===== config.mk =====
export PLATFORM = ihp-sg13g2
export DESIGN_NAME = pkt_rx_buf_flat
export DESIGN_NICKNAME = d
export VERILOG_FILES = /design/src/rtl/pkt_rx_buf_pkg.sv /design/src/rtl/pkt_rx_buf_if.sv /design/src/rtl/pkt_rx_buf_ram.sv /design/src/rtl/pkt_rx_buf.sv /design/src/flat_wrapper.sv
export SDC_FILE = /design/constraint.sdc
export NUM_CORES = 1
export LEC_CHECK = 0
export BUFFER_PORTS_ARGS = -buffer_cell sg13g2_buf_2
export CAP_MARGIN = 10
export CORE_MARGIN = 25
export CORE_UTILIZATION = 23
export DETAILED_ROUTE_END_ITERATION = 7
export MAX_ROUTING_LAYER = Metal4
export SLEW_MARGIN = 20
export SYNTH_ARGS = -nofsm -noshare
export SYNTH_HDL_FRONTEND = slang
export SYNTH_HIERARCHICAL = 1
export SYNTH_SLANG_ARGS = --single-unit

===== constraint.sdc =====
create_clock -name clk -period 2.5 [get_ports clk]
set_clock_uncertainty 0.1 [all_clocks]
set_input_delay 0.25 -clock clk [delete_from_list [all_inputs] [get_ports clk]]
set_output_delay 0.25 -clock clk [all_outputs]
set_load 0.005 [all_outputs]

===== src/rtl/pkt_rx_buf_pkg.sv =====
// Shared definitions for the packet receive buffer: write-FSM state
// encoding and the drop-counter width plus its saturating increment.
package pkt_rx_pkg;

  typedef enum logic [1:0] {
    ST_IDLE    = 2'd0,
    ST_RECV    = 2'd1,
    ST_DISCARD = 2'd2
  } wr_state_e;

  localparam int DROP_CNT_W = 16;

  // Increment that sticks at all-ones instead of wrapping.
  function automatic logic [DROP_CNT_W-1:0] sat_inc(input logic [DROP_CNT_W-1:0] v);
    return (&v) ? v : v + 1'b1;
  endfunction

endpackage


===== src/rtl/pkt_rx_buf_if.sv =====
// Stream-in / ready-valid-out bundle for pkt_rx_buf.
// master = stream source plus downstream consumer, slave = the buffer.
interface pkt_rx_buf_if #(
  parameter int DATAWIDTH = 8
);
  logic [DATAWIDTH-1:0] in_data;
  logic                 in_sot;
  logic                 in_eot;
  logic                 in_valid;
  logic [DATAWIDTH-1:0] out_data;
  logic                 out_sot;
  logic                 out_eot;
  logic                 out_valid;
  logic                 out_ready;

  modport master (
    output in_data, in_sot, in_eot, in_valid, out_ready,
    input  out_data, out_sot, out_eot, out_valid
  );

  modport slave (
    input  in_data, in_sot, in_eot, in_valid, out_ready,
    output out_data, out_sot, out_eot, out_valid
  );
endinterface


===== src/rtl/pkt_rx_buf_ram.sv =====
// Simple dual-port RAM: one write port, one read port with a registered,
// enabled read. The read register holds its value while re_i is low, so it
// can double as the output holding register. No reset, so it maps onto
// block RAM.
module ram_dp_1r1w #(
  parameter int WIDTH     = 9,
  parameter int ADDRWIDTH = 5
) (
  input  logic                 clk,
  input  logic                 we_i,
  input  logic [ADDRWIDTH-1:0] waddr_i,
  input  logic [WIDTH-1:0]     wdata_i,
  input  logic                 re_i,
  input  logic [ADDRWIDTH-1:0] raddr_i,
  output logic [WIDTH-1:0]     rdata_o
);
  logic [WIDTH-1:0] mem_q [0:(1<<ADDRWIDTH)-1];
  logic [WIDTH-1:0] rdata_q;

  // Write port
  always_ff @(posedge clk) begin
    if (we_i) mem_q[waddr_i] <= wdata_i;
  end

  // Registered read, held when not enabled
  always_ff @(posedge clk) begin
    if (re_i) rdata_q <= mem_q[raddr_i];
  end

  assign rdata_o = rdata_q;
endmodule


===== src/rtl/pkt_rx_buf.sv =====
// Store-and-forward packet receive buffer.
// A sot/eot/valid stream is written into a circular RAM behind a
// speculative write pointer. A packet becomes readable only when its eot
// commits. Packets that overflow the RAM or break framing are rewound and
// never appear on the output side.
// Optional build macro PKT_RX_BUF_DROP_CNT_EN adds a saturating 16-bit
// drop_cnt output that counts overflow events.
module pkt_rx_buf
  import pkt_rx_pkg::*;
#(
  parameter int DATAWIDTH = 8,
  parameter int ADDRWIDTH = 5
) (
  input  logic               clk,
  input  logic               reset,
  pkt_rx_buf_if.slave        bus,
  output logic [ADDRWIDTH:0] pkt_count,
  output logic               overflow,
  output logic               proto_err
`ifdef PKT_RX_BUF_DROP_CNT_EN
  ,
  output logic [DROP_CNT_W-1:0] drop_cnt
`endif
);
  localparam int PTR_W = ADDRWIDTH + 1;
  localparam int DEPTH = 1 << ADDRWIDTH;
  localparam logic [PTR_W-1:0] FULL_DIFF = PTR_W'(DEPTH);

  wr_state_e        state_q, state_d;
  logic [PTR_W-1:0] wr_ptr_q, wr_ptr_d;
  logic [PTR_W-1:0] wr_cmt_q, wr_cmt_d;
  logic [PTR_W-1:0] rd_ptr_q;
  logic [PTR_W-1:0] base_ptr;

  logic start_pkt, cont_pkt, want_wr, full_w;
  logic ram_we, ovf_hit, perr_hit, commit;
  logic overflow_q, proto_err_q;

  logic                 out_valid_q, first_q;
  logic [ADDRWIDTH:0]   pkt_count_q;
  logic                 empty, pop, pop_eot, ram_re;
  logic [DATAWIDTH:0]   ram_rdata;

  // Write decode: which incoming word is stored, dropped or flagged
  always_comb begin
    start_pkt = bus.in_valid & bus.in_sot;
    cont_pkt  = bus.in_valid & ~bus.in_sot & (state_q == ST_RECV);
    // A sot always restarts from the last committed boundary, which
    // discards any unfinished packet still in flight.
    base_ptr  = start_pkt ? wr_cmt_q : wr_ptr_q;
    want_wr   = start_pkt | cont_pkt;
    full_w    = (base_ptr - rd_ptr_q) == FULL_DIFF;
    ram_we    = want_wr & ~full_w;
    ovf_hit   = want_wr & full_w;
    commit    = ram_we & bus.in_eot;
    perr_hit  = bus.in_valid & ((state_q == ST_IDLE) ? ~bus.in_sot : bus.in_sot);
  end

  // Next-state for the write FSM and write pointers
  always_comb begin
    state_d  = state_q;
    wr_ptr_d = wr_ptr_q;
    wr_cmt_d = wr_cmt_q;
    if (ovf_hit) begin
      wr_ptr_d = wr_cmt_q;
      state_d  = bus.in_eot ? ST_IDLE : ST_DISCARD;
    end else if (ram_we) begin
      wr_ptr_d = base_ptr + 1'b1;
      if (bus.in_eot) begin
        wr_cmt_d = base_ptr + 1'b1;
        state_d  = ST_IDLE;
      end else begin
        state_d  = ST_RECV;
      end
    end else if (bus.in_valid && bus.in_eot && state_q == ST_DISCARD) begin
      state_d = ST_IDLE;
    end
  end

  // Write FSM state and pointer registers
  always_ff @(posedge clk or posedge reset) begin
    if (reset) begin
      state_q  <= ST_IDLE;
      wr_ptr_q <= '0;
      wr_cmt_q <= '0;
    end else begin
      state_q  <= state_d;
      wr_ptr_q <= wr_ptr_d;
      wr_cmt_q <= wr_cmt_d;
    end
  end

  // Registered one-cycle status pulses
  always_ff @(posedge clk or posedge reset) begin
    if (reset) begin
      overflow_q  <= 1'b0;
      proto_err_q <= 1'b0;
    end else begin
      overflow_q  <= ovf_hit;
      proto_err_q <= perr_hit;
    end
  end

  ram_dp_1r1w #(
    .WIDTH     (DATAWIDTH + 1),
    .ADDRWIDTH (ADDRWIDTH)
  ) u_ram (
    .clk     (clk),
    .we_i    (ram_we),
    .waddr_i (base_ptr[ADDRWIDTH-1:0]),
    .wdata_i ({bus.in_eot, bus.in_data}),
    .re_i    (ram_re),
    .raddr_i (rd_ptr_q[ADDRWIDTH-1:0]),
    .rdata_o (ram_rdata)
  );

  // Read control: fetch whenever committed data exists and the output slot
  // is free or being emptied this cycle, giving one word per cycle.
  always_comb begin
    empty   = (rd_ptr_q == wr_cmt_q);
    pop     = out_valid_q & bus.out_ready;
    pop_eot = pop & ram_rdata[DATAWIDTH];
    ram_re  = ~empty & (~out_valid_q | bus.out_ready);
  end

  // Read pointer, output valid, start-of-packet tracking, packet counter
  always_ff @(posedge clk or posedge reset) begin
    if (reset) begin
      rd_ptr_q    <= '0;
      out_valid_q <= 1'b0;
      first_q     <= 1'b1;
      pkt_count_q <= '0;
    end else begin
      if (ram_re) begin
        rd_ptr_q    <= rd_ptr_q + 1'b1;
        out_valid_q <= 1'b1;
      end else if (pop) begin
        out_valid_q <= 1'b0;
      end
      if (pop) first_q <= ram_rdata[DATAWIDTH];
      case ({commit, pop_eot})
        2'b10:   pkt_count_q <= pkt_count_q + 1'b1;
        2'b01:   pkt_count_q <= pkt_count_q - 1'b1;
        default: pkt_count_q <= pkt_count_q;
      endcase
    end
  end

`ifdef PKT_RX_BUF_DROP_CNT_EN
  logic [DROP_CNT_W-1:0] drop_cnt_q;

  // Saturating count of overflow events
  always_ff @(posedge clk or posedge reset) begin
    if (reset) drop_cnt_q <= '0;
    else if (ovf_hit) drop_cnt_q <= sat_inc(drop_cnt_q);
  end

  assign drop_cnt = drop_cnt_q;
`endif

  // The RAM read register is unreset, so data is masked until a word is valid
  assign bus.out_valid = out_valid_q;
  assign bus.out_data  = out_valid_q ? ram_rdata[DATAWIDTH-1:0] : '0;
  assign bus.out_sot   = out_valid_q & first_q;
  assign bus.out_eot   = out_valid_q & ram_rdata[DATAWIDTH];
  assign pkt_count     = pkt_count_q;
  assign overflow      = overflow_q;
  assign proto_err     = proto_err_q;

endmodule

===== src/flat_wrapper.sv =====
// flat-port wrapper written by rule: the top's interface ports become plain ports
module pkt_rx_buf_flat import pkt_rx_pkg::*;
#(
  parameter int DATAWIDTH = 8,
  parameter int ADDRWIDTH = 5
)
  (clk, reset, pkt_count, overflow, proto_err, bus_in_data, bus_in_sot, bus_in_eot, bus_in_valid, bus_out_ready, bus_out_data, bus_out_sot, bus_out_eot, bus_out_valid);
  pkt_rx_buf_if #(.DATAWIDTH(DATAWIDTH)) bus_i ();
  input  logic clk;
  input  logic reset;
  output logic [ADDRWIDTH:0] pkt_count;
  output logic overflow;
  output logic proto_err;
  input wire logic [$bits(bus_i.in_data)-1:0] bus_in_data;
  input wire logic [$bits(bus_i.in_sot)-1:0] bus_in_sot;
  input wire logic [$bits(bus_i.in_eot)-1:0] bus_in_eot;
  input wire logic [$bits(bus_i.in_valid)-1:0] bus_in_valid;
  input wire logic [$bits(bus_i.out_ready)-1:0] bus_out_ready;
  output wire logic [$bits(bus_i.out_data)-1:0] bus_out_data;
  output wire logic [$bits(bus_i.out_sot)-1:0] bus_out_sot;
  output wire logic [$bits(bus_i.out_eot)-1:0] bus_out_eot;
  output wire logic [$bits(bus_i.out_valid)-1:0] bus_out_valid;
  assign bus_i.in_data = bus_in_data;
  assign bus_i.in_sot = bus_in_sot;
  assign bus_i.in_eot = bus_in_eot;
  assign bus_i.in_valid = bus_in_valid;
  assign bus_i.out_ready = bus_out_ready;
  assign bus_out_data = bus_i.out_data;
  assign bus_out_sot = bus_i.out_sot;
  assign bus_out_eot = bus_i.out_eot;
  assign bus_out_valid = bus_i.out_valid;
  pkt_rx_buf #(.DATAWIDTH(DATAWIDTH), .ADDRWIDTH(ADDRWIDTH)) u_core (.clk(clk), .reset(reset), .bus(bus_i), .pkt_count(pkt_count), .overflow(overflow), .proto_err(proto_err));
endmodule

==> results.sh, run 1 <==
export IMPL_cts_sinks=327
export IMPL_worst_slew_pin_slew_ps=452
export IMPL_drc=0
export IMPL_area_sequential_um2=16000
export IMPL_crit_path_end_kind="flip-flop"
export IMPL_overflow=0
export IMPL_yosysWarnings=5
export IMPL_final_cell_mix="mux2_1 (423), dfrbpq_1 (327), tiehi (297), buf_1 (134), nor2_1 (59)"
export IMPL_drv_fanout=0
export IMPL_final_cells=1634
export IMPL_rsz0062_at_grt="false"
export IMPL_clockBufferDepth=3
export IMPL_dieWidth_um=409
export IMPL_htreeDepth=3
export IMPL_yosys_most_used_dff="dfrbpq_1"
export IMPL_syn_avg_cell_area_um2=24.6
export IMPL_wire_per_inst_um=34.2
export IMPL_critPathLaunchType="flip-flop"
export IMPL_ant_nets=0
export IMPL_placedCellCount=1576
export IMPL_layout_min_cycle_time_ps=2340
export IMPL_fmax_mhz=426
export IMPL_grt_pass1_vias=11000
export IMPL_slew_headroom_pct=82.0
export IMPL_num_tap_cells=0
export IMPL_synthCells=1207
export IMPL_antenna_found_initial=0
export IMPL_cts_buffers=50
export IMPL_grt_start_max_net_pins=9
export IMPL_finalMaxSlewViolations=0
export IMPL_die_y_um=409
export IMPL_n_fill_cell=8306
export IMPL_io_buffers=32
export IMPL_drv_cap=0
export IMPL_report_final_setup_viol=0
export IMPL_io_pins=33
export IMPL_first_iter_violations=401
export IMPL_path_clk_slew_ps=20
export IMPL_n_antenna_cell=0
export IMPL_ys_types=35
export IMPL_coreArea_um2=127000
export IMPL_design_area_um2=34500
export IMPL_drtPass1Iterations=4
export IMPL_nets=1642
export IMPL_vias=9804
export IMPL_hp_class="in -> reg"
export IMPL_worstPathRequired_ps=2550
export IMPL_routed_via_density=6.00
export IMPL_cts_repair_resized=0
export IMPL_hpwl_um=42700
export IMPL_cts_root_buf="buf_16"
export IMPL_fin_tns_setup_ps=0
export IMPL_drive_gt1_share_pct=6.98
export IMPL_grt_total_usage_pct=6.00
export IMPL_globalplace_congestion=0.590
export IMPL_clk_latency_ps=270
export IMPL_hold_buffers=0
export IMPL_yosysSeqAreaShare_pct=54.0
export IMPL_rows=94
export IMPL_netlist_area_um2=29700
export IMPL_status="finished, final reports clean"
export IMPL_finalWirelength_um=55900
export IMPL_cts_tree="built"
export IMPL_hold_viol_final=0
export IMPL_finalCritPeriodShare_pct=93.8
export IMPL_power_density_nw_per_um2=619
export IMPL_leakage_nw=6030
export IMPL_start_util_pct=23.3
export IMPL_crit_type="reg -> reg"
export IMPL_placed_area_um2=31900
export IMPL_total_power_w=0.0214
export IMPL_final_common_cell="mux2_1"
export IMPL_syn_to_final_growth_pct=16.4
export IMPL_dp_slack_ps=144
export IMPL_postCtsSetupBuffers=0
export IMPL_dieArea_um2=167000
export IMPL_ir_worst_vdd_mv=8.75
export IMPL_grt_pass1_wl_um=84600
export IMPL_synth_seq_cells=327
export IMPL_critPathMaxFanout=8
export IMPL_multi_input_area_um2=12100
export IMPL_arrival_ps=2400
export IMPL_setup_ws_ps=155
[cell families after synthesis]
kind of cell / count (synthesis) / share of synthesized area [%]
AOI/OAI and AO/OA: 62 / 2.18
and+or+nand+nor: 193 / 5.80
buffers and inverters: 133 / 5.03
muxes: 470 / 31.9
other: 1 / 0.0245
xor gates and xnor gates: 21 / 1.03
DFF: 327 / 54.0
[layout make-up]
class / instances / area share, %
Sequential cell: 327 / 46.4
Multi-Input combinational cell: 746 / 35.2
Clock buffer: 57 / 7.49
Tie cell: 297 / 6.25
Timing Repair Buffer: 187 / 4.34
Inverter: 19 / 0.300
Clock inverter: 1 / 0.0158
[registers in the layout, indices dropped and copies added (netlist names), 2 cells and up]
register,cells
u_core/u_ram/mem_q,288
u_core/u_ram/rdata_o,9
u_core/pkt_count,6
u_core/rd_ptr_q,6
u_core/wr_cmt_q,6
u_core/wr_ptr_q,6
u_core/state_q,2
[worst paths after layout]
check                                                from  slack (ps)  depth (start not counted)                                end
max                        u_core/rd_ptr_q[2]$_DFFE_PP0P_         160                          8  u_core/u_ram/rdata_o[5]$_DFFE_PP_
min                                         bus_out_ready          80                          3         u_core/first_q$_DFFE_PP1P_
max reg2reg                u_core/rd_ptr_q[2]$_DFFE_PP0P_         160                          8  u_core/u_ram/rdata_o[5]$_DFFE_PP_
min reg2reg                    u_core/first_q$_DFFE_PP1P_         210                          2         u_core/first_q$_DFFE_PP1P_
max in group asynchronous                           reset        1640                          4     u_core/wr_ptr_q[3]$_DFFE_PP0P_
min in group asynchronous                           reset         170                          2     u_core/wr_cmt_q[0]$_DFFE_PP0P_
[metrics by stage]
stage | hold WS (ps) | utilization, %
after global routing | 48.6 | 27.1
after floorplan | 162 | -
final | 79.5 | 27.1
after detailed placement | 209 | 25.0
after CTS | 42.3 | 27.1
after global placement | 208 | 25.0
[routing by layer]
layer | global-route usage [%] | up-vias | routed length (um)
Metal1 | - | 5201 | -
Metal2 | 10.4 | 4493 | 29700
Metal3 | 7.30 | 110 | 25600
Metal4 | 0.0151 | 0 | 604
Metal5 | - | - | 0
[where the power goes]
group	switching [W]	internal, W	total, W
clock	0.00161	0.00331	0.00493
combinational	0.00229	0.00329	0.00557
sequential	0.000849	0.0100	0.0109
[synthesized netlist by cell type (all sizes together), types with 4 or more instances]
cell type / instances / share of area [%]
mux2: 423 / 26
dfrbpq: 327 / 54
buf: 114 / 4.7
nor2: 60 / 1.5
mux4: 47 / 6.0
nand2: 23 / 0.59
o21ai: 23 / 0.70
nand3: 20 / 0.61
inv: 19 / 0.35
a21oi: 17 / 0.52
and2: 16 / 0.49
nand2b: 16 / 0.49
xor2: 13 / 0.64
nor2b: 12 / 0.37
a221oi: 11 / 0.54
nor3: 11 / 0.34
a22oi: 9 / 0.33
xnor2: 8 / 0.39
and3: 7 / 0.30
nand4: 7 / 0.26
nor4: 6 / 0.26
nand3b: 4 / 0.17
or2: 4 / 0.12
[critical path, cell delays in order, from the launching register on]
cell and delay (ps):
dfrbpq_1 320, buf_2 220, buf_1 230, buf_1 260, buf_1 280, mux2_1 220
mux4_1 230, mux4_1 240, mux2_1 120
Note: power is estimated with default switching activity, not from simulation.
==> inputs of run 2 (changes only) <==
- SYNTH_HIERARCHICAL: 1 -> default
==> results.sh, run 2 <==
export IMPL_critPathLaunchType="flip-flop"
export IMPL_synth_compound_area_share_pct=2.75
export IMPL_hpwl_um=42300
export IMPL_synthCells=1159
export IMPL_drc=0
export IMPL_drv_cap=0
export IMPL_synth_mux_area_share_pct=29.9
export IMPL_top_register="u_core.u_ram.mem_q"
export IMPL_hp_class="in -> reg"
export IMPL_htreeDepth=3
export IMPL_yosysWarnings=1
export IMPL_leakage_nw=5900
export IMPL_cp_num_buf_inv=2
export IMPL_crit_type="reg -> reg"
export IMPL_ys_types=35
export IMPL_wire_per_inst_um=35.4
export IMPL_critPathMaxFanout=7
export IMPL_report_final_setup_viol=0
export IMPL_critPathTopFamily="compound AO/OA/AOI/OAI gates"
export IMPL_drv_fanout=0
export IMPL_ir_worst_vdd_mv=8.85
export IMPL_layout_min_cycle_time_ps=2250
export IMPL_grtUsagemetal3_pct=7.82
export IMPL_io_pins=33
export IMPL_total_power_w=0.0210
export IMPL_slew_headroom_pct=70.5
export IMPL_globalRoute_busiestLayer="Metal2"
export IMPL_drtPass1Iterations=4
export IMPL_hold_buffers=0
export IMPL_grt_pass1_wl_um=84300
export IMPL_cts_sinks=327
export IMPL_postCtsSetupBuffers=0
export IMPL_yosys_most_used_dff="dfrbpq_1"
export IMPL_synthTopCellsByArea="dfrbpq_1 (55%), mux2_1 (19%), mux4_1 (11%), buf_4 (1.6%), buf_1 (1.5%)"
export IMPL_antenna_found_initial=0
export IMPL_dieWidth_um=406
export IMPL_num_tap_cells=0
export IMPL_cts_tree="built"
export IMPL_largest_reg_flops=288
export IMPL_rows=93
export IMPL_synth_comb_area_leader="multiplexers"
export IMPL_fmax_mhz=445
export IMPL_synth_area_leader_cell="dfrbpq_1"
export IMPL_start_util_pct=23.3
export IMPL_slowest_stage="nor2_1"
export IMPL_worstPathRequired_ps=2540
export IMPL_globalplace_congestion=0.603
export IMPL_syn_to_final_growth_pct=16.4
export IMPL_synth_seq_cells=327
export IMPL_synth_top_area_share_pct=54.9
export IMPL_grt_pass1_vias=10900
export IMPL_routed_via_density=6.20
export IMPL_overflow=0
export IMPL_dieArea_um2=165000
export IMPL_placed_area_um2=31400
export IMPL_worst_slew_pin_slew_ps=741
export IMPL_grt_start_max_net_pins=9
export IMPL_syn_avg_cell_area_um2=25.2
export IMPL_ant_nets=0
export IMPL_yosys_top_cells_count="dfrbpq_1 (327), mux2_1 (300), mux4_1 (86)"
export IMPL_first_iter_violations=439
export IMPL_synth_xor_area_share_pct=1.24
export IMPL_io_buffers=32
export IMPL_die_y_um=406
export IMPL_coreArea_um2=125000
export IMPL_rsz0062_at_grt="false"
export IMPL_grt_total_usage_pct=6.00
export IMPL_final_common_cell="dfrbpq_1"
export IMPL_clockBufferDepth=3
export IMPL_power_density_nw_per_um2=619
export IMPL_finalCritPeriodShare_pct=89.8
export IMPL_finalMaxSlewViolations=0
export IMPL_grtUsagemetal4_pct=0
export IMPL_cts_root_buf="buf_16"
export IMPL_hold_viol_final=0
export IMPL_synth_simple_area_share_pct=5.71
export IMPL_nets=1583
export IMPL_netlist_area_um2=29200
export IMPL_synth_most_common_cell="dfrbpq_1"
export IMPL_yosysSeqAreaShare_pct=54.9
export IMPL_cts_buffers=50
export IMPL_crit_path_end_kind="flip-flop"
export IMPL_n_antenna_cell=0
export IMPL_final_cell_mix="dfrbpq_1 (327), mux2_1 (300), tiehi (297), buf_1 (136), mux4_1 (86)"
export IMPL_path_clk_slew_ps=20
export IMPL_drive_gt1_share_pct=7.94
export IMPL_status="finished, final reports clean"
export IMPL_grt_util_metal2_pct=9.73
export IMPL_vias=9760
export IMPL_clk_latency_ps=270
export IMPL_arrival_ps=2290
export IMPL_design_area_um2=34000
export IMPL_cts_repair_resized=0
export IMPL_fin_tns_setup_ps=0
export IMPL_crit_chain="inv_2, a221oi_1, a22oi_1, or4_1, o21ai_1, nor2_1, buf_8, mux2_1"
export IMPL_finalWirelength_um=55700
export IMPL_slowest_delay_ps=340
## run 2: changes by cell type after synthesis, moves of 5 or more
cell,delta
buf_4,+25
buf_2,-18
mux4_1,+39
buf_1,+9
buf_16,-8
mux2_1,-123
a221oi_1,-8
a21oi_1,+10
nand2_1,+7
xnor2_1,+7
nor2_1,-9
o21ai_1,+16
inv_1,-5
buf_8,+10
## run 2: layer usage
layer	up-vias	wire, um
Metal1	5045	-
Metal2	4581	27600
Metal3	134	27200
Metal4	0	832
Metal5	-	0
## run 2: final cells by class
class | instances | area (um^2)
fillers | 8145 | 91100
clock inverters | 1 | 5.44
clock buffers | 57 | 2590
flip-flops and latches | 327 | 16000
inverters | 16 | 90.7
tie cells | 297 | 2160
multi-input cells | 683 | 11600
repair buffers | 194 | 1580
## run 2: path summary, 6_finish.rpt
path / from / endpoint / slack, ps / depth (start not counted)
hold reg to reg: u_core.pkt_count[5]$_DFFE_PP0P_ / u_core.pkt_count[5]$_DFFE_PP0P_ / 180 / 1
hold / removal: bus_out_ready / u_core.bus.out_valid$_DFFE_PP0P_ / 70 / 2
setup / recovery: u_core.wr_cmt_q[1]$_DFFE_PP0P_ / u_core.u_ram.mem_q[25][0]$_DFFE_PP_ / 250 / 8
min in group asynchronous: reset / u_core.wr_ptr_q[2]$_DFFE_PP0P_ / 340 / 3
max in group asynchronous: reset / u_core.rd_ptr_q[0]$_DFFE_PP0P_ / 1640 / 4
setup reg to reg: u_core.wr_cmt_q[1]$_DFFE_PP0P_ / u_core.u_ram.mem_q[25][0]$_DFFE_PP_ / 250 / 8
## run 2: logic make-up (layout without fill, tap and decap cells)
group / after synthesis / count (layout)
AO/OA/AOI/OAI: 83 / 83
flip-flops: 327 / 327
multiplexers: 386 / 386
AND/OR/NAND/NOR: 189 / 189
other: 1 / 297
buffers and inverters: 148 / 268
XOR/XNOR: 25 / 25
## run 2: metrics by stage
stage | utilization, % | worst slack [ps] | cells | hold slack (ps)
finish | 27.2 | 254 | 1575 | 74.1
global placement | 25.1 | 117 | 1517 | 171
detailed placement | 25.1 | 118 | 1517 | 173
floorplan | - | 828 | 1455 | 162
CTS | 27.2 | 273 | 1575 | 44.8
global route | 27.2 | 106 | 1575 | 59.7
## run 2: where the power goes
group	switching, W	internal [W]
sequential	0.000843	0.00990
clock	0.00162	0.00331
combinational	0.00216	0.00321
total	0.00462	0.0164
